The PDK used here is IHP SG13G2 with a modified .lib file: the timing, capacitance and power values were changed, while the .lef, .gds and wire RC files are unchanged. All results below are for the modified .lib, and differ from what the original PDK gives.

==> src/rtl/keypad_decoder.sv <==
// 4x4 keypad matrix decoder: samples columns once per settled row strobe,
// debounces each key over several scans and queues press/release events.
module keypad_decoder #(
  parameter int unsigned SETTLE_CYCLES  = 16,
  parameter int unsigned DEBOUNCE_SCANS = 3,
  parameter int unsigned FIFO_DEPTH     = 8
) (
  input  logic        clk,
  input  logic        rst_n,
  input  logic [3:0]  row,
  input  logic [3:0]  col,
  output logic [15:0] matrix,
  output logic        any_key,
  output logic        evt_valid,
  input  logic        evt_ready,
  output logic [3:0]  evt_key,
  output logic        evt_press,
  output logic        overflow,
  output logic        bad_row
);

  localparam int unsigned PW          = $clog2(FIFO_DEPTH);
  localparam logic [7:0]  SETTLE_LOAD = 8'(SETTLE_CYCLES);
  localparam logic [2:0]  DB_LAST     = 3'(DEBOUNCE_SCANS - 1);
  localparam logic [PW:0] DEPTH_C     = (PW+1)'(FIFO_DEPTH);

  typedef enum logic [1:0] {IDLE, SETTLE, UPDATE} state_t;

  state_t        state, state_d;
  logic [3:0]    row_q;
  logic          row_chg, row_onehot, row_multi;
  logic [7:0]    settle_cnt;
  logic [1:0]    col_idx, row_idx;
  logic [3:0]    col_lat;
  logic          settle_load, settle_dec, sample_en, upd;

  logic [15:0]   stable;
  logic [2:0]    dcnt [16];
  logic [3:0]    key;
  logic          sample, push, pop, push_acc, full;

  logic [4:0]    mem [FIFO_DEPTH];
  logic [PW-1:0] wr_ptr, rd_ptr;
  logic [PW:0]   count;

  function automatic logic [1:0] onehot_idx(input logic [3:0] v);
    onehot_idx = 2'd0;
    if (v[1]) onehot_idx = 2'd1;
    if (v[2]) onehot_idx = 2'd2;
    if (v[3]) onehot_idx = 2'd3;
  endfunction

  assign row_chg    = (row != row_q);
  assign row_onehot = (row != 4'd0) && ((row & (row - 4'd1)) == 4'd0);
  assign row_multi  = (row != 4'd0) && !row_onehot;

  always_ff @(posedge clk or negedge rst_n) begin
    if (!rst_n) state <= IDLE;
    else        state <= state_d;
  end

  always_comb begin
    state_d = state;
    case (state)
      IDLE:    if (row_chg && row_onehot) state_d = SETTLE;
      SETTLE: begin
        if (row_chg)                state_d = row_onehot ? SETTLE : IDLE;
        else if (settle_cnt == '0)  state_d = UPDATE;
      end
      UPDATE:  if (col_idx == 2'd3) state_d = IDLE;
      default: state_d = IDLE;
    endcase
  end

  always_comb begin
    settle_load = 1'b0;
    settle_dec  = 1'b0;
    sample_en   = 1'b0;
    upd         = 1'b0;
    case (state)
      IDLE:   settle_load = row_chg && row_onehot;
      SETTLE: begin
        if (row_chg)               settle_load = row_onehot;
        else if (settle_cnt == '0) sample_en   = 1'b1;
        else                       settle_dec  = 1'b1;
      end
      UPDATE: upd = 1'b1;
      default: ;
    endcase
  end

  always_ff @(posedge clk or negedge rst_n) begin
    if (!rst_n) begin
      row_q      <= '0;
      settle_cnt <= '0;
      col_idx    <= '0;
      row_idx    <= '0;
      col_lat    <= '0;
      bad_row    <= 1'b0;
    end else begin
      row_q <= row;
      if (row_multi) bad_row <= 1'b1;
      if (settle_load)     settle_cnt <= SETTLE_LOAD;
      else if (settle_dec) settle_cnt <= settle_cnt - 8'd1;
      if (sample_en) begin
        col_lat <= col;
        row_idx <= onehot_idx(row);
        col_idx <= '0;
      end else if (upd) begin
        col_idx <= col_idx + 2'd1;
      end
    end
  end

  // One key per UPDATE cycle; the event is generated in the same cycle the
  // stable bit toggles, so matrix never waits on FIFO space.
  assign key    = {row_idx, col_idx};
  assign sample = col_lat[col_idx];
  assign push   = upd && (sample != stable[key]) && (dcnt[key] == DB_LAST);

  always_ff @(posedge clk or negedge rst_n) begin
    if (!rst_n) begin
      stable <= '0;
      for (int unsigned i = 0; i < 16; i++) dcnt[i] <= '0;
    end else if (upd) begin
      if (sample == stable[key]) begin
        dcnt[key] <= '0;
      end else if (dcnt[key] == DB_LAST) begin
        stable[key] <= ~stable[key];
        dcnt[key]   <= '0;
      end else begin
        dcnt[key] <= dcnt[key] + 3'd1;
      end
    end
  end

  assign pop      = evt_valid && evt_ready;
  assign full     = (count == DEPTH_C);
  assign push_acc = push && (!full || pop);

  always_ff @(posedge clk) begin
    if (push_acc) mem[wr_ptr] <= {key, ~stable[key]};
  end

  always_ff @(posedge clk or negedge rst_n) begin
    if (!rst_n) begin
      wr_ptr   <= '0;
      rd_ptr   <= '0;
      count    <= '0;
      overflow <= 1'b0;
    end else begin
      if (push_acc) wr_ptr <= wr_ptr + PW'(1);
      if (pop)      rd_ptr <= rd_ptr + PW'(1);
      case ({push_acc, pop})
        2'b10:   count <= count + (PW+1)'(1);
        2'b01:   count <= count - (PW+1)'(1);
        default: count <= count;
      endcase
      if (push && full && !pop) overflow <= 1'b1;
    end
  end

  assign matrix    = stable;
  assign any_key   = |stable;
  assign evt_valid = (count != '0);
  assign evt_key   = mem[rd_ptr][4:1];
  assign evt_press = mem[rd_ptr][0];

endmodule

==> config.mk <==
export PLATFORM = ihp-sg13g2
export DESIGN_NAME = keypad_decoder
export DESIGN_NICKNAME = d
export VERILOG_FILES = /design/src/rtl/keypad_decoder.sv
export SDC_FILE = /design/constraint.sdc
export NUM_CORES = 1
export LEC_CHECK = 0
export BUFFER_PORTS_ARGS = -buffer_cell sg13g2_buf_2
export CORE_ASPECT_RATIO = 1.25
export CORE_MARGIN = 20
export CORE_UTILIZATION = 42
export DETAILED_ROUTE_END_ITERATION = 6
export LIB_FILES = /design/modified/sg13g2_stdcell_typ_1p20V_25C.lib
export PLACE_DENSITY = 0.7
export RECOVER_POWER = 25
export SETUP_SLACK_MARGIN = 0.3
export SLEW_MARGIN = 20
export SYNTH_ARGS = -nofsm -noshare
export SYNTH_HDL_FRONTEND = slang
export SYNTH_SLANG_ARGS = --single-unit
==> constraint.sdc <==
create_clock -name clk -period 2.8 [get_ports clk]
set_input_delay 0.14 -clock clk [delete_from_list [all_inputs] [get_ports clk]]
set_output_delay 0.14 -clock clk [all_outputs]
set_load 0.02 [all_outputs]
==> ihp-sg13g2_excerpts/config.mk <==
# Some lines of ihp-sg13g2/config.mk
# The design's config.mk overrides what is set with ?=.
export DONT_USE_CELLS += \
sg13g2_lgcp_1 \
sg13g2_sighold \
sg13g2_slgcp_1 \
sg13g2_dfrbp_2
export IO_PLACER_V ?= Metal2
export IO_PLACER_H ?= Metal3
export MIN_ROUTING_LAYER    ?= Metal2
export MAX_ROUTING_LAYER    ?= Metal5
==> ihp-sg13g2_excerpts/tech.lef <==
# Some lines of ihp-sg13g2/lef/sg13g2_tech.lef
LAYER Metal1
  TYPE ROUTING ;
  DIRECTION HORIZONTAL ;
  PITCH 0.42 ;
  WIDTH 0.16 ;
END Metal1
LAYER Metal2
  TYPE ROUTING ;
  DIRECTION VERTICAL ;
  PITCH 0.48 ;
  WIDTH 0.20 ;
END Metal2
LAYER Metal3
  TYPE ROUTING ;
  DIRECTION HORIZONTAL ;
  PITCH 0.42 ;
  WIDTH 0.20 ;
END Metal3
LAYER Metal4
  TYPE ROUTING ;
  DIRECTION VERTICAL ;
  PITCH 0.48 ;
  WIDTH 0.20 ;
END Metal4
LAYER Metal5
  TYPE ROUTING ;
  DIRECTION HORIZONTAL ;
  PITCH 0.42 ;
  WIDTH 0.20 ;
END Metal5
# Some lines of ihp-sg13g2/lef/sg13g2_stdcell.lef
SITE CoreSite
  CLASS CORE ;
  SIZE 0.48 BY 3.78 ;
END CoreSite
==> ihp-sg13g2_excerpts/setRC.tcl <==
# Some lines of ihp-sg13g2/setRC.tcl
# Resistance in kohm and capacitance in pF, per um of wire. Final timing uses extracted values instead.
set_layer_rc -layer Metal2 -resistance 2.53519E-03 -capacitance 1.69121E-04
set_layer_rc -layer Metal3 -resistance 1.54329E-03 -capacitance 1.82832E-04
set_layer_rc -layer Metal4 -resistance 6.31424E-04 -capacitance 1.66454E-04
set_layer_rc -layer Metal5 -resistance 6.84051E-04 -capacitance 8.57431E-05
set_wire_rc -signal -resistance 2.07259E-03 -capacitance 1.73072E-04
set_wire_rc -clock -resistance 2.48603E-03 -capacitance 1.44812E-04
==> ihp-sg13g2_excerpts/modified/cells.lib <==
/* Modified .lib (not the original IHP SG13G2 values) */
/* Excerpt of the modified library that the flow read. It holds, for a selection of cell families,
   the type with the most instances after synthesis (run 1). It also covers part of the worst setup
   path after layout (run 1). Some of that path's arcs have their delay table, with only the index
   points near the path's slews and loads. Of an arc's conditions, only those that set its delay on
   the path are kept. The other tables are samples, cut to their first index points. Other cells,
   attributes and tables are omitted. */
/* /design/modified/sg13g2_stdcell_typ_1p20V_25C.lib (modified) */
library (sg13g2_stdcell_typ_1p20V_25C) {
  delay_model : table_lookup;
  capacitive_load_unit (1,pf);
  leakage_power_unit : "1pW";
  time_unit : "1ns";
  voltage_unit : "1V";
  input_threshold_pct_fall : 50;
  input_threshold_pct_rise : 50;
  nom_voltage : 1.2;
  output_threshold_pct_fall : 50;
  output_threshold_pct_rise : 50;
  slew_lower_threshold_pct_fall : 20;
  slew_lower_threshold_pct_rise : 20;
  slew_upper_threshold_pct_fall : 80;
  slew_upper_threshold_pct_rise : 80;
  power_lut_template (POWER_7x7ds1) {
    variable_1 : input_transition_time;
    variable_2 : total_output_net_capacitance;
  }
  lu_table_template (TIMING_DELAY_7x7ds1) {
    variable_1 : input_net_transition;
    variable_2 : total_output_net_capacitance;
  }
  power_lut_template (passive_POWER_7x1ds1) {
    variable_1 : input_transition_time;
  }
  cell (sg13g2_a21oi_1) {
    area : 9.072;
    cell_leakage_power : 138.517;
    pin (Y) {
      direction : "output";
      function : "!((A1*A2)+B1)";
      timing () {
        related_pin : "A1";
        timing_sense : negative_unate;
        timing_type : combinational;
        cell_rise (TIMING_DELAY_7x7ds1) {
          index_1 ("0.0186, 0.0966, 0.174");
          index_2 ("0.001, 0.0234, 0.039");
          values ( \
            "0.0605142, 0.230527, 0.346669", \
            "0.0937157, 0.272399, 0.389089", \
            "0.11189, 0.307603, 0.425777" \
          );
        }
      }
    }
    pin (A1) {
      direction : "input";
      capacitance : 0.00421949;
    }
    pin (A2) {
      direction : "input";
      capacitance : 0.00426929;
    }
    pin (B1) {
      direction : "input";
      capacitance : 0.00402961;
    }
  }
  cell (sg13g2_and2_1) {
    area : 9.072;
    cell_leakage_power : 284.853;
    pin (X) {
      direction : "output";
      function : "(A*B)";
    }
    pin (A) {
      direction : "input";
      capacitance : 0.00254256;
    }
    pin (B) {
      direction : "input";
      capacitance : 0.00253612;
    }
  }
  cell (sg13g2_and4_2) {
    area : 16.3296;
    pin (X) {
      direction : "output";
      function : "(A*B*C*D)";
      timing () {
        related_pin : "A";
        timing_sense : positive_unate;
        timing_type : combinational;
        cell_rise (TIMING_DELAY_7x7ds1) {
          index_1 ("0.0186, 0.0966, 0.174");
          index_2 ("0.001, 0.0468");
          values ( \
            "0.159342, 0.27079", \
            "0.195133, 0.306825", \
            "0.226821, 0.33937" \
          );
        }
      }
    }
    pin (A) {
      direction : "input";
      capacitance : 0.00237367;
    }
    pin (B) {
      direction : "input";
      capacitance : 0.00249258;
    }
    pin (C) {
      direction : "input";
      capacitance : 0.00249039;
    }
    pin (D) {
      direction : "input";
      capacitance : 0.0024971;
    }
  }
  cell (sg13g2_buf_1) {
    area : 7.2576;
    cell_leakage_power : 228.356;
    pin (X) {
      direction : "output";
      function : "A";
    }
    pin (A) {
      direction : "input";
      capacitance : 0.00332718;
    }
  }
  cell (sg13g2_buf_8) {
    area : 23.5872;
    pin (X) {
      direction : "output";
      function : "A";
      timing () {
        related_pin : "A";
        timing_sense : positive_unate;
        timing_type : combinational;
        cell_rise (TIMING_DELAY_7x7ds1) {
          index_1 ("0.0966, 0.174");
          index_2 ("0.001, 0.1872");
          values ( \
            "0.105857, 0.189495", \
            "0.133652, 0.219509" \
          );
        }
      }
    }
    pin (A) {
      direction : "input";
      capacitance : 0.0125917;
    }
  }
  cell (sg13g2_dfrbpq_1) {
    area : 48.9888;
    cell_leakage_power : 704.512;
    pin (Q) {
      direction : "output";
      function : "IQ";
    }
    pin (CLK) {
      direction : "input";
      capacitance : 0.00418222;
      internal_power () {
        rise_power (passive_POWER_7x1ds1) {
          index_1 ("0.0186, 0.0966");
          values ( \
            "0.00618621, 0.00596988" \
          );
        }
      }
    }
    pin (D) {
      direction : "input";
      capacitance : 0.00214363;
    }
    pin (RESET_B) {
      direction : "input";
      capacitance : 0.00768086;
    }
    ff (IQ,IQN) {
      clear : "RESET_B'";
      clocked_on : "CLK";
      next_state : "D";
    }
  }
  cell (sg13g2_dfrbpq_2) {
    area : 50.8032;
    pin (Q) {
      direction : "output";
      function : "IQ";
      timing () {
        related_pin : "CLK";
        timing_sense : non_unate;
        timing_type : rising_edge;
        cell_rise (TIMING_DELAY_7x7ds1) {
          index_1 ("0.0186, 0.0966, 0.174");
          index_2 ("0.001, 0.0468, 0.078");
          values ( \
            "0.190926, 0.272739, 0.322397", \
            "0.233732, 0.315535, 0.365155", \
            "0.263015, 0.3448, 0.394373" \
          );
        }
      }
    }
    pin (CLK) {
      direction : "input";
      capacitance : 0.00419638;
    }
    pin (D) {
      direction : "input";
      capacitance : 0.00214915;
    }
    pin (RESET_B) {
      direction : "input";
      capacitance : 0.00774739;
    }
    ff (IQ,IQN) {
      clear : "RESET_B'";
      clocked_on : "CLK";
      next_state : "D";
    }
  }
  cell (sg13g2_inv_1) {
    area : 5.4432;
    cell_leakage_power : 79.384;
    pin (Y) {
      direction : "output";
      function : "!(A)";
      timing () {
        related_pin : "A";
        timing_sense : negative_unate;
        timing_type : combinational;
        cell_rise (TIMING_DELAY_7x7ds1) {
          index_1 ("0.0186, 0.0966");
          index_2 ("0.001, 0.0234");
          values ( \
            "0.0183026, 0.0755582", \
            "0.0354517, 0.113367" \
          );
        }
      }
    }
    pin (A) {
      direction : "input";
      capacitance : 0.00286745;
    }
  }
  cell (sg13g2_mux2_1) {
    area : 18.144;
    cell_leakage_power : 295.607;
    pin (X) {
      direction : "output";
      function : "(!S*A0)+(S*A1)";
      internal_power () {
        related_pin : "S";
        rise_power (POWER_7x7ds1) {
          index_1 ("0.0186, 0.0966");
          index_2 ("0.001, 0.0234, 0.039");
          values ( \
            "0.00571837, 0.00595814, 0.00597547", \
            "0.00566082, 0.00588844, 0.00592523" \
          );
        }
      }
    }
    pin (A0) {
      direction : "input";
      capacitance : 0.00369813;
    }
    pin (A1) {
      direction : "input";
      capacitance : 0.00383653;
    }
    pin (S) {
      direction : "input";
      capacitance : 0.00671691;
    }
  }
  cell (sg13g2_mux2_2) {
    area : 19.9584;
    pin (X) {
      direction : "output";
      function : "(!S*A0)+(S*A1)";
      timing () {
        related_pin : "S";
        timing_sense : negative_unate;
        timing_type : combinational;
        when : "(A0 * !A1)";
        cell_rise (TIMING_DELAY_7x7ds1) {
          index_1 ("0.0966, 0.174");
          index_2 ("0.001, 0.0468");
          values ( \
            "0.227058, 0.33669", \
            "0.256571, 0.366067" \
          );
        }
      }
    }
    pin (A0) {
      direction : "input";
      capacitance : 0.00368687;
    }
    pin (A1) {
      direction : "input";
      capacitance : 0.00382411;
    }
    pin (S) {
      direction : "input";
      capacitance : 0.0067061;
    }
  }
  cell (sg13g2_nand2_1) {
    area : 7.2576;
    cell_leakage_power : 108.057;
    pin (Y) {
      direction : "output";
      function : "!(A*B)";
    }
    pin (A) {
      direction : "input";
      capacitance : 0.00291479;
    }
    pin (B) {
      direction : "input";
      capacitance : 0.0030079;
    }
  }
  cell (sg13g2_nand3_1) {
    area : 9.072;
    pin (Y) {
      direction : "output";
      function : "!(A*B*C)";
      timing () {
        related_pin : "C";
        timing_sense : negative_unate;
        timing_type : combinational;
        cell_fall (TIMING_DELAY_7x7ds1) {
          index_1 ("0.0186, 0.0966");
          index_2 ("0.001, 0.0234");
          values ( \
            "0.0468639, 0.157861", \
            "0.0679722, 0.183486" \
          );
        }
      }
    }
    pin (A) {
      direction : "input";
      capacitance : 0.00290857;
    }
    pin (B) {
      direction : "input";
      capacitance : 0.00303958;
    }
    pin (C) {
      direction : "input";
      capacitance : 0.00300896;
    }
  }
  cell (sg13g2_nor2_1) {
    area : 7.2576;
    cell_leakage_power : 136.824;
    pin (Y) {
      direction : "output";
      function : "!(A+B)";
      internal_power () {
        related_pin : "B";
        rise_power (POWER_7x7ds1) {
          index_1 ("0.0186, 0.0966, 0.174");
          index_2 ("0.001, 0.0234, 0.039");
          values ( \
            "0.00193233, 0.00229375, 0.00229592", \
            "0.00186016, 0.00207464, 0.00210536", \
            "0.00199346, 0.0020555, 0.00207197" \
          );
        }
      }
    }
    pin (A) {
      direction : "input";
      capacitance : 0.00450021;
    }
    pin (B) {
      direction : "input";
      capacitance : 0.00432021;
    }
  }
  cell (sg13g2_nor3_2) {
    area : 16.3296;
    pin (Y) {
      direction : "output";
      function : "!(A+B+C)";
      timing () {
        related_pin : "A";
        timing_sense : negative_unate;
        timing_type : combinational;
        cell_rise (TIMING_DELAY_7x7ds1) {
          index_1 ("0.0966, 0.174");
          index_2 ("0.001, 0.0468");
          values ( \
            "0.0863503, 0.274703", \
            "0.0998953, 0.294483" \
          );
        }
      }
    }
    pin (A) {
      direction : "input";
      capacitance : 0.00852434;
    }
    pin (B) {
      direction : "input";
      capacitance : 0.00851266;
    }
    pin (C) {
      direction : "input";
      capacitance : 0.00824634;
    }
  }
  cell (sg13g2_o21ai_1) {
    area : 9.072;
    cell_leakage_power : 150.702;
    pin (Y) {
      direction : "output";
      function : "!((A1+A2)*B1)";
      timing () {
        related_pin : "A1";
        timing_sense : negative_unate;
        timing_type : combinational;
        cell_rise (TIMING_DELAY_7x7ds1) {
          index_1 ("0.0186, 0.0966, 0.174");
          index_2 ("0.001, 0.0234, 0.039");
          values ( \
            "0.0775361, 0.259407, 0.383941", \
            "0.110604, 0.296997, 0.42186", \
            "0.132105, 0.329167, 0.454487" \
          );
        }
      }
    }
    pin (A1) {
      direction : "input";
      capacitance : 0.00330412;
    }
    pin (A2) {
      direction : "input";
      capacitance : 0.00327379;
    }
    pin (B1) {
      direction : "input";
      capacitance : 0.00314544;
    }
  }
  cell (sg13g2_or2_1) {
    area : 9.072;
    cell_leakage_power : 120.64;
    pin (X) {
      direction : "output";
      function : "(A+B)";
      timing () {
        related_pin : "A";
        timing_sense : positive_unate;
        timing_type : combinational;
        cell_rise (TIMING_DELAY_7x7ds1) {
          index_1 ("0.0186, 0.0966");
          index_2 ("0.001, 0.0234, 0.039");
          values ( \
            "0.0749677, 0.162714, 0.220479", \
            "0.124395, 0.212837, 0.270674" \
          );
        }
      }
    }
    pin (A) {
      direction : "input";
      capacitance : 0.00249344;
    }
    pin (B) {
      direction : "input";
      capacitance : 0.00232009;
    }
  }
  cell (sg13g2_tiehi) {
    area : 7.2576;
    cell_leakage_power : 60.9694;
    pin (L_HI) {
      direction : "output";
      function : "1";
    }
  }
  cell (sg13g2_xnor2_1) {
    area : 14.5152;
    cell_leakage_power : 375.9;
    pin (Y) {
      direction : "output";
      function : "!(A^B)";
      timing () {
        related_pin : "A";
        timing_sense : non_unate;
        timing_type : combinational;
        cell_rise (TIMING_DELAY_7x7ds1) {
          index_1 ("0.0186, 0.0966, 0.174");
          index_2 ("0.001, 0.0234, 0.039");
          values ( \
            "0.0516763, 0.177094, 0.26253", \
            "0.0778409, 0.207654, 0.293435", \
            "0.0940948, 0.234049, 0.320571" \
          );
        }
      }
    }
    pin (A) {
      direction : "input";
      capacitance : 0.00652128;
    }
    pin (B) {
      direction : "input";
      capacitance : 0.00590244;
    }
  }
}
(results with the modified .lib)
Cells and area after synthesis (run 1), for the excerpt's cell types --
Instances and area:
- dfrbpq_1 | count 138, area 6760.5 µm²
- mux2_1 | count 124, area 2249.9 µm²
- nor2_1 | count 37, area 268.5 µm²
- nand2_1 | count 35, area 254.0 µm²
- buf_1 | count 26, area 188.7 µm²
- xnor2_1 | count 12, area 174.2 µm²
- inv_1 | count 11, area 59.9 µm²
- nand3_1 | count 9, area 81.6 µm²
- a21oi_1 | count 8, area 72.6 µm²
- o21ai_1 | count 7, area 63.5 µm²
- and2_1 | count 6, area 54.4 µm²
- or2_1 | count 4, area 36.3 µm²
- buf_8 | count 3, area 70.8 µm²
- mux2_2 | count 1, area 20.0 µm²
- nor3_2 | count 1, area 16.3 µm²
- tiehi | count 1, area 7.3 µm²
- other types (20) | count 116, area 2073.7 µm²
- total | count 539, area 12452.1 µm²

Cell delays on the worst setup path of the routed design (run 1) --
With extracted wires. A load is pins plus wire; the timer also models wire resistance, so a delay can differ from the table's value at that load.
Launch: kind flip-flop to flip-flop, clock arrival at the launching flip-flop 0.5132 ns
Arc by arc:
- dfrbpq_2 | timing arc CLK -> Q, edges rise -> rise, wire delay to the input 0.0000 ns, input slew 0.0325 ns, output load 0.0453 pF, arc delay 0.2775 ns, arrival at the output 0.7907 ns
- buf_8 | timing arc A -> X, edges rise -> rise, wire delay to the input 0.0002 ns, input slew 0.1154 ns, output load 0.0661 pF, arc delay 0.1414 ns, arrival at the output 0.9322 ns
- mux2_1 | timing arc S -> X, edges rise -> fall, wire delay to the input 0.0005 ns, input slew 0.0538 ns, output load 0.0058 pF, arc delay 0.2366 ns, arrival at the output 1.1693 ns
- mux4_1 | timing arc A2 -> X, edges fall -> fall, wire delay to the input 0.0001 ns, input slew 0.0614 ns, output load 0.0144 pF, arc delay 0.3326 ns, arrival at the output 1.5020 ns
- mux2_2 | timing arc S -> X, edges fall -> rise, wire delay to the input 0.0002 ns, input slew 0.1081 ns, output load 0.0111 pF, arc delay 0.2555 ns, arrival at the output 1.7577 ns
- nand3_1 | timing arc C -> Y, edges rise -> fall, wire delay to the input 0.0001 ns, input slew 0.0612 ns, output load 0.0142 pF, arc delay 0.1252 ns, arrival at the output 1.8830 ns
- nor3_2 | timing arc A -> Y, edges fall -> rise, wire delay to the input 0.0001 ns, input slew 0.1172 ns, output load 0.0255 pF, arc delay 0.1915 ns, arrival at the output 2.0746 ns
- buf_2 | timing arc A -> X, edges rise -> rise, wire delay to the input 0.0003 ns, input slew 0.1828 ns, output load 0.0234 pF, arc delay 0.1754 ns, arrival at the output 2.2503 ns
- and4_2 | timing arc A -> X, edges rise -> rise, wire delay to the input 0.0003 ns, input slew 0.0697 ns, output load 0.0431 pF, arc delay 0.2845 ns, arrival at the output 2.5351 ns
- buf_2 | timing arc A -> X, edges rise -> rise, wire delay to the input 0.0012 ns, input slew 0.1402 ns, output load 0.0106 pF, arc delay 0.1381 ns, arrival at the output 2.6744 ns
- mux2_1 | timing arc S -> X, edges rise -> fall, wire delay to the input 0.0002 ns, input slew 0.0422 ns, output load 0.0040 pF, arc delay 0.2222 ns, arrival at the output 2.8968 ns
At the end point: arrival time 2.8968 ns, data required time 3.1742 ns, setup slack 0.2774 ns

(results with the modified .lib)
==> results.md, run 1 <==
- Status: finished, violations left
- Failing checks: max-fanout violations
- Leak: 1150 nW
- Number of global-route vias before repair: 4874
- Metal3 WL: 8240 um
- Drt drc: 0
- HP Start: row[2]
- CP Launch Type: register
- Metal4 Routed Length: 824 um
- Die height: 233 um
- Tightest Hold Check Type: in2reg
- Final #Nets: 719
- Antenna Violating Nets Remaining: 0
- Register area share after synthesis: 54.3%
- Clock-pin slew on the worst setup and hold paths: ~0.03 ns
- Avg Cell Area, Syn: 23.1 um2
- Most frequent cells in the layout: 136 x dfrbpq_1, 124 x mux2_1, 69 x buf_1
- Clock buffer depth: 3
- Max rail drop VDD: 21.3 mV
- Final wirelength: approximately 22000 um
- Clock latency on the worst-skew pair: approximately 0.52 ns
- Synthesized area: roughly 12000 um2
- Max cap viols: 0
- Wire length per cell: roughly 31 um
- CP Capture Type: register
- Data arrival, critical path: 2.90 ns
- RSZ-0062 raised after global routing: yes
- Crit share post-route: 90.1%
- Top cell type's share of synthesized area: 54.3%
- Syn-to-layout area delta: 20.3%
- H-tree Lvls: 5
- Gp weighted congestion: 0.474
- ANT cells: 0
- Clock Sinks: roughly 140
- CP Cell Sequence: buf_8 > mux2_1 > mux4_1 > mux2_2 > nand3_1 > nor3_2 > buf_2 > and4_2 > buf_2 > mux2_1
- Initial Util: 42.9%
- Setup Skew: 0.0396 ns
- CP Launch Point: col_idx[0]
- Yosys Warn Count: 1
- Setup slack at placement: between 0.15 and 0.2 ns
- Slowest-stage cell, CP: mux4_1
- DPL Wire Length: 16200 um
- Final setup TNS: 0 ns
- Fmax: 396 MHz
- Aggregate global routing overflow: 0
- Setup WS post-layout: 0.277 ns
- PwrDens: 297 nW/um2
- Final max-slew violation count: 0
- Yosys top cell by area: dfrbpq_1
- Critical register-to-register path startpoint: col_idx[0]
- CP max stage delay: 0.33 ns
- Max Fanout on Critical Path: 7
- Initial antenna violation count: 0
- Clk root buf: buf_8
- DIE AREA: 45100 um2
- Synthesized flop and latch total: 138
- Netlist cell types: 36
- Worst setup path category: reg2reg
- Die X: between 150 and 200 um
- Largest net degree at the start of global routing: 17
- Setup violators final: 0
- First-pass GRT wire length: 34700 um
- Ys flop type: dfrbpq_1
- # rows: 50
- Metal2 wire length: 13200 um
- Family with the most delay on the worst path: multiplexers
- Pins over their fanout limit: 1
- Gate Count Post-Synth: 539
- DR vias/cell: 6.56
- CTS tree: done
- N_taps: 0
- Initial drt markers: 213
- Via count: 4697
- Num CTS Buffers: 49
- Buf/Inv on CP: 3
- Global router's overall resource usage: 6.76%
- Tmin final: 2.52 ns
- Port Buf Inserts: 35
- Commonest non-fill, non-tap cell in the layout: dfrbpq_1
- Area contributors post-synth: dfrbpq_1 54%, mux2_1 18%, mux4_1 8.0%
- WP data required: 3.17 ns
- Fraction of layout cells with a size suffix above 1: between 15 and 20%
- Least-Margin Pin Slew: 0.457 ns
- Core outline area: around 29000 um2
- DR pass1 iterations: 5
- Relative slew slack: 81.8%
- Fin. Hold Viols: 0
- # IOs: 36
## cell type report
class / count / area, um2
fill: 1512 / 14100
clock buffer: 59 / 1590
tie: 40 / 290
multi-input combinational: 344 / 5110
inverter: 11 / 59.9
timing repair buffer: 124 / 1160
sequential: 138 / 6760
## report_power, final
group	switching, W	internal, W	total [W]
clock network	0.000956	0.00123	0.00219
registers	0.0000823	0.00154	0.00163
logic	0.000347	0.000285	0.000632
total	0.00139	0.00306	0.00444
## worst reg2reg max path: cells and delay by family (launching register included)
| kind | cells | stage delay, ns |
|---|---|---|
| muxes | 4 | 1.05 |
| DFF | 1 | 0.28 |
| and+or+nand+nor | 3 | 0.60 |
| buffers and inverters | 3 | 0.46 |
## Yosys cell counts, types with 2 or more instances
| library cell | number |
|---|---|
| or4_1 | 2 |
| nor2_2 | 2 |
| or2_1 | 4 |
| xnor2_1 | 12 |
| inv_1 | 11 |
| and4_1 | 3 |
| buf_2 | 7 |
| buf_16 | 2 |
| a21oi_1 | 8 |
| buf_8 | 3 |
| nand2_1 | 35 |
| a221oi_1 | 2 |
| or3_1 | 2 |
| nand2b_1 | 9 |
| nand4_1 | 8 |
| and2_1 | 6 |
| nor2_1 | 37 |
| buf_1 | 26 |
| a21o_1 | 2 |
| mux2_1 | 124 |
| nor2b_1 | 6 |
| nor3_1 | 11 |
| buf_4 | 7 |
| mux4_1 | 26 |
| a22oi_1 | 3 |
| dfrbpq_1 | 138 |
| nor4_1 | 11 |
| o21ai_1 | 7 |
| and3_1 | 4 |
| xor2_1 | 7 |
| nand3_1 | 9 |
## per-stage QoR
| step | instance area (um2) | total power [W] | std cells | hold WS (ns) | utilization (%) |
|---|---|---|---|---|---|
| after CTS | 14800 | 0.00445 | 698 | 0.198 | 51.0 |
| after global routing | 15000 | 0.00462 | 716 | 0.148 | 51.6 |
| after floorplan | 12700 | 0.00212 | 578 | 0.177 | - |
| final | 15000 | 0.00444 | 716 | 0.233 | 51.6 |
| after detailed placement | 13000 | 0.00223 | 627 | 0.293 | 44.8 |
| after global placement | 13000 | 0.00221 | 627 | 0.286 | 44.8 |
## flip-flops by register name (all words and copies together) (netlist names), 3 cells and up
signal,count
matrix,16
row_q,4
wr_ptr,3
col_lat,4
settle_cnt,8
rd_ptr,3
mem,40
dcnt,48
count,4
## repair_timing
| action | in CTS | in global routing |
|---|---|---|
| pin swaps | 4 | 5 |
| setup endpoints to repair | 38 | 44 |
| hold buffers | 10 | 0 |
| setup buffers | 2 | 18 |
| gates resized for setup | 12 | 5 |
| hold endpoints to repair | 13 | 0 |
## metal layers
layer	vias up	part of all wire, %	GRT usage (%)
Metal1	2372	-	-
Metal2	2222	59	19.0
Metal3	100	37	8.94
Metal4	3	3.7	0.0484
Metal5	-	0.085	0
## path summary, 6_finish.rpt
path | to | slack, ns | cells after the start
worst max-delay path | mem[7][2] | 0.28 | 10
worst min-delay path | row_q[2] | 0.23 | 2
worst max register to register | mem[7][2] | 0.28 | 10
worst min register to register | settle_cnt[7] | 0.32 | 2
max in group asynchronous | rd_ptr[2] | 1.56 | 4
min in group asynchronous | dcnt[17] | 0.44 | 2
## logic make-up after synthesis
family	after synthesis	synth area share, %
compound gates	22	1.79
mux	151	26.2
flops	138	54.3
simple gates	152	10.8
xor+xnor	19	2.21
buf+inv	56	4.62
other cells	1	0.0583
Note: power is estimated with default switching activity, not from simulation.
==> run 2: changes to the inputs <==
--- a/constraint.sdc
+++ b/constraint.sdc
@@ -3,2 +3,2 @@
 set_output_delay 0.14 -clock clk [all_outputs]
-set_load 0.02 [all_outputs]
+set_load 0.1 [all_outputs]
(results with the modified .lib)
==> results.md, run 2 (synthesized netlist as in run 1, its figures left out) <==
- Sw Share: 31.4% (+0.26 points)
- Num CTS Buffers: 49 (unchanged)
- Reg-to-reg endpoint: mem[7][2]
- ANT cells: 0 (unchanged)
- Drt drc: 0 (unchanged)
- Core outline area: 29000 um2 (unchanged)
- PwrDens: 298 nW/um2 (+0.36%)
- Worst Setup EP: mem[7][2]
- CP Launch Type: register
- CTS tree: done
- Initial Util: 42.9% (unchanged)
- N_taps: 0 (unchanged)
- Number of global-route vias before repair: 4874 (unchanged)
- DR pass1 iterations: 5 (unchanged)
- Fin. Hold Viols: 0 (unchanged)
- Via count: 4673 (-0.51%)
- Port Buf Inserts: 35 (unchanged)
- Clk root buf: buf_8
- Critical register-to-register path startpoint: col_idx[0]
- Initial antenna violation count: 0 (unchanged)
- Final Power: 0.00446 W (+0.38%)
- CP Capture Type: register
- Relative slew slack: 81.8% (about the same)
- Final #Nets: 719 (unchanged)
- Commonest non-fill, non-tap cell in the layout: dfrbpq_1
- RSZ-0062 raised after global routing: yes
- Global router's overall resource usage: 6.76% (unchanged)
- H-tree Lvls: 5 (unchanged)
- Final wirelength: 22300 um (-0.12%)
- DPL Wire Length: 16200 um (unchanged)
- First-pass GRT wire length: 34700 um (unchanged)
- Worst setup path category: reg2reg
- CP max stage delay: 0.33 ns (about the same)
- Cell area after layout: 15000 um2 (about the same)
- Worst setup slack for register-to-register paths: 0.28 ns (about the same)
- Max rail drop VDD: 21.3 mV (about the same)
- Status: finished, violations left
- Gp weighted congestion: 0.474 (unchanged)
- Largest net degree at the start of global routing: 17 (unchanged)
- Die height: 233 um (unchanged)
- Top reg by flops: dcnt
- Worst R2R Path Depth: 10 (unchanged)
- Clock buffer depth: 3 (unchanged)
- Max Fanout on Critical Path: 7 (unchanged)
- Sequential power share: 36.4% (-0.2 points)
- Clock-pin slew on the worst setup and hold paths: 0.03 ns (about the same)
- Pins over their fanout limit: 1 (unchanged)
- Max reg flops: 48 (unchanged)
- Leak: 1150 nW (about the same)
- Dpl cell area: 13000 um2 (unchanged)
- Data arrival, critical path: 2.90 ns (about the same)
- Switching power: 0.00140 W (+1.2%)
- Int Pwr: 0.00306 W (about the same)
- Final setup TNS: 0 ns (unchanged)
- Clock share of power: 49.0% (-0.2 points)
- Fillers: 1511 (-0.066%)
- Setup violators final: 0 (unchanged)
- CP Launch Point: col_idx[0]
- Setup Skew: 0.0369 ns (-0.00268 ns)
- Final max-slew violation count: 0 (unchanged)
- Slowest-stage cell, CP: mux4_1
- Utilization after layout: 51.6% (about the same)
- Failing checks: max-fanout violations
- Max cap viols: 0 (unchanged)
- Clock Sinks: 138 (unchanged)
- CP Cell Sequence: buf_8 > mux2_1 > mux4_1 > mux2_2 > nand3_1 > nor3_2 > buf_2 > and4_2 > buf_2 > mux2_1
- WP data required: 3.17 ns (about the same)
- Least-Margin Pin Slew: 0.457 ns (-0.0000441 ns)
- Wire length per cell: 31.1 um (-0.12%)
- Tmin final: 2.52 ns (-0.000186 ns)
- Most frequent cells in the layout: 136 x dfrbpq_1, 124 x mux2_1, 68 x buf_1
- Die X: 194 um (unchanged)
- # rows: 50 (unchanged)
- DIE AREA: 45100 um2 (unchanged)
- Antenna Violating Nets Remaining: 0 (unchanged)
- Crit share post-route: 90.1% (about the same)
- Syn-to-layout area delta: 20.3% (about the same)
- Gate power share: 14.6% (+0.4 points)
- Tightest Hold Check Type: in2reg
- # IOs: 36 (unchanged)
- Clock latency on the worst-skew pair: 0.52 ns (about the same)
- Fraction of layout cells with a size suffix above 1: 15.8% (+0.14 points)
- Fmax: 396 MHz (about the same)
- Initial drt markers: 204 (-4.2%)
- DR vias/cell: 6.53 (-0.51%)
- Aggregate global routing overflow: 0 (unchanged)
[run 2: power by group through the flow]
stage	clock network [W]	logic (W)	registers, W
floorplan	0	0.000553	0.00159
global placement	0	0.000597	0.00163
detailed placement	0	0.000617	0.00164
CTS	0.00221	0.000638	0.00163
global route	0.00231	0.000691	0.00163
finish	0.00219	0.000650	0.00163
[run 2: through the flow]
stage | instances | hold slack, ns | setup WS, ns
after detailed placement | 627 | 0.293 | 0.152
after floorplan | 578 | 0.177 | 0.388
after CTS | 698 | 0.198 | 0.321
after global placement | 627 | 0.286 | 0.197
after global routing | 716 | 0.148 | 0.0680
final | 716 | 0.235 | 0.278
[run 2: cell type report]
class	count	area [um2]	area share [%]
clock buffers	59	1590	10.6
inverters	11	59.9	0.400
multi-input cells	344	5110	34.1
flip-flops and latches	138	6760	45.2
tie cells	40	290	1.94
repair buffers	124	1160	7.74
[run 2: critical path, delay by kind of cell (launching register included)]
family,cells,cell delay (ns)
flip-flops,1,0.28
buffers and inverters,3,0.46
AND/OR/NAND/NOR,3,0.60
multiplexers,4,1.05
[run 2: timing repair]
action                                  CTS  global route
hold buffers                             10             0
pin swaps                                 4             5
setup buffers                             2            18
endpoints found under the hold margin    13             0
resized for setup                        12             5
endpoints found under the setup margin   38            44
[run 2: metal layers]
metal	global-route usage, %	routed length, um	vias up
Metal4	0.0484	826	0
Metal3	8.94	8220	103
Metal5	0	0	-
Metal1	-	-	2371
Metal2	19.0	13200	2199
[run 2: worst min path at each step]
stage / from / end / slack [ns] / cells past startpoint
global route: row[2] / row_q[2] / 0.15 / 2
CTS: row[2] / row_q[2] / 0.20 / 2
floorplan: row[0] / row_q[0] / 0.18 / 0
global placement: row[2] / row_q[2] / 0.29 / 1
finish: row[2] / row_q[2] / 0.23 / 2
detailed placement: row[2] / row_q[2] / 0.29 / 1
==> run 3: changes to the inputs <==
- CORE_UTILIZATION: 42 -> 55
- PLACE_DENSITY: 0.7 -> 0.85
(results with the modified .lib)
==> results.md, run 3 (synthesized netlist as in run 1, its figures left out) <==
- Clock buffer depth: 3 (unchanged)
- Largest net degree at the start of global routing: 17 (unchanged)
- CP Launch Point: col_idx[0]
- Tmin final: 2.42 ns (-0.100 ns)
- Most used cell, CP: mux2_1
- Commonest non-fill, non-tap cell in the layout: dfrbpq_1
- CP Capture Type: register
- Setup violators final: 0 (unchanged)
- Initial antenna violation count: 0 (unchanged)
- Pins over their fanout limit: 1 (unchanged)
- Num CTS Buffers: 49 (unchanged)
- Worst setup path category: reg2reg
- Top reg by flops: dcnt
- Number of cells on the critical path: 11 (+1)
- Initial Util: 57.0% (+14 points)
- Worst R2R Path Depth: 11 (+1)
- CP Cell Sequence: buf_8 > mux2_1 > mux4_1 > mux2_1 > nand3_1 > nor3_2 > buf_2 > buf_2 > nand3_1 > buf_4 > mux2_1
- DR vias/cell: 6.87 (+5.3%)
- CP max stage delay: 0.34 ns (about the same)
- Crit share post-route: 86.5% (-3.6 points)
- Max Fanout on Critical Path: 7 (unchanged)
- # IOs: 36 (unchanged)
- N_taps: 0 (unchanged)
- Final max-slew violation count: 0 (unchanged)
- Clock latency on the worst-skew pair: 0.51 ns (about the same)
- Global router's overall resource usage: 8.70% (+1.9 points)
- Final setup TNS: 0 ns (unchanged)
- Gp weighted congestion: 0.504 (+6.3%)
- # rows: 43 (-14%)
- Port Buf Inserts: 35 (unchanged)
- Buf/Inv on CP: 4 (+1)
- Relative slew slack: 81.2% (-0.57 points)
- Wire length per cell: 32.5 um (+4.6%)
- DPL Wire Length: 15900 um (-2.1%)
- Data arrival, critical path: 2.78 ns (-0.12 ns)
- Most frequent cells in the layout: 137 x dfrbpq_1, 124 x mux2_1, 59 x buf_1
- Syn-to-layout area delta: 19.7%
- Slowest-stage cell, CP: mux4_1
- Status: finished, violations left
- Antenna Violating Nets Remaining: 0 (unchanged)
- Clock Sinks: 138 (unchanged)
- Utilization after layout: 68.2% (+17 points)
- DIE AREA: 36400 um2 (-19%)
- Fraction of layout cells with a size suffix above 1: 16.4% (+0.60 points)
- Fmax: 413 MHz (+4.1%)
- Max reg flops: 48 (unchanged)
- First-pass GRT wire length: 35700 um (+3.0%)
- Clock-pin slew on the worst setup and hold paths: 0.04 ns (about the same)
- DR pass1 iterations: 5 (unchanged)
- Die X: 175 um (-10%)
- Reg-to-reg endpoint: mem[1][3]
- Max rail drop VDD: 3.28 mV (-85%)
- Final #Nets: 711 (-1.1%)
- Fillers: 871 (-42%)
- WP data required: 3.16 ns (about the same)
- Initial drt markers: 370 (+81%)
- Core outline area: 21800 um2 (-25%)
- ANT cells: 0 (unchanged)
- Aggregate global routing overflow: 0 (unchanged)
- Tightest Hold Check Type: in2async
- CP Launch Type: register
- Drt drc: 0 (unchanged)
- Family with the most delay on the worst path: multiplexers
- Leak: 701 nW (-39%)
- Failing checks: max-fanout violations
- Least-Margin Pin Slew: 0.472 ns (+0.0143 ns)
- Clk root buf: buf_8
- CTS tree: done
- Number of global-route vias before repair: 4930 (+1.1%)
- PwrDens: 299 nW/um2 (+0.29%)
- RSZ-0062 raised after global routing: yes
- Die height: 208 um (-10%)
- Setup Skew: 0.0128 ns (-0.0241 ns)
- Max cap viols: 0 (unchanged)
- Worst setup slack for register-to-register paths: 0.38 ns (+0.10 ns)
- Fin. Hold Viols: 0 (unchanged)
- H-tree Lvls: 5 (unchanged)
- Final wirelength: 23000 um (+3.5%)
- Via count: 4864 (+4.1%)
- Critical register-to-register path startpoint: col_idx[0]
run 3: changes by cell type in the layout (fill, tap and decap cells not counted):
| cell | before | now |
|---|---|---|
| buf_1 | 68 | 59 |
| buf_2 | 47 | 49 |
| and3_1 | 4 | 3 |
| and3_2 | 1 | 2 |
| buf_4 | 5 | 6 |
| buf_8 | 37 | 36 |
| dfrbpq_1 | 136 | 137 |
| dfrbpq_2 | 2 | 1 |
| dlygate4sd3_1 | 10 | 9 |
| nor2_1 | 37 | 36 |
| nor2_2 | 2 | 3 |
run 3: power breakdown:
group / switching (W) / internal (W) / total (W)
logic: 0.000352 / 0.000279 / 0.000631
clock network: 0.000962 / 0.00123 / 0.00219
registers: 0.0000886 / 0.00154 / 0.00163
run 3: what timing repair did:
action                                 4_1_cts  5_1_grt
pin swaps                                    5        2
setup endpoints to repair                   63       64
hold buffers                                 9        0
resized for setup                            7        8
setup buffers                                6       11
endpoints found under the hold margin       12        0
run 3: routing by layer:
metal / vias to the layer above / global-route usage (%) / share of wire (%) / wire length [um]
Metal5: - / 0 / 0.18 / 41
Metal4: 6 / 0.635 / 6.9 / 1590
Metal3: 228 / 11.2 / 37 / 8440
Metal2: 2269 / 24.9 / 56 / 13000
Metal1: 2361 / - / - / -
run 3: worst max path at each step:
stage / slack, ns / endpoint
CTS: 0.30 / mem[7][1]
finish: 0.38 / mem[1][3]
detailed placement: 0.09 / mem[7][3]
global placement: 0.23 / mem[7][2]
floorplan: 0.39 / mem[5][3]
global route: 0.25 / mem[7][1]
run 3: stage by stage:
step	setup slack [ns]	total power (W)	hold WS, ns	cell area, um2	cells
after floorplan	0.388	0.00214	0.177	12700	578
after global placement	0.228	0.00222	0.290	13000	623
after detailed placement	0.0909	0.00224	0.294	13000	623
after CTS	0.299	0.00445	0.162	14800	697
after global routing	0.247	0.00460	0.222	14900	708
final	0.378	0.00445	0.251	14900	708
run 3: cell type report:
class / instances / area (um2) / area share (%)
Clock buffer: 59 / 1590 / 10.7
Inverter: 11 / 59.9 / 0.402
Multi-Input combinational cell: 344 / 5110 / 34.3
Sequential cell: 138 / 6760 / 45.4
Tie cell: 40 / 290 / 1.95
Timing Repair Buffer: 116 / 1090 / 7.29
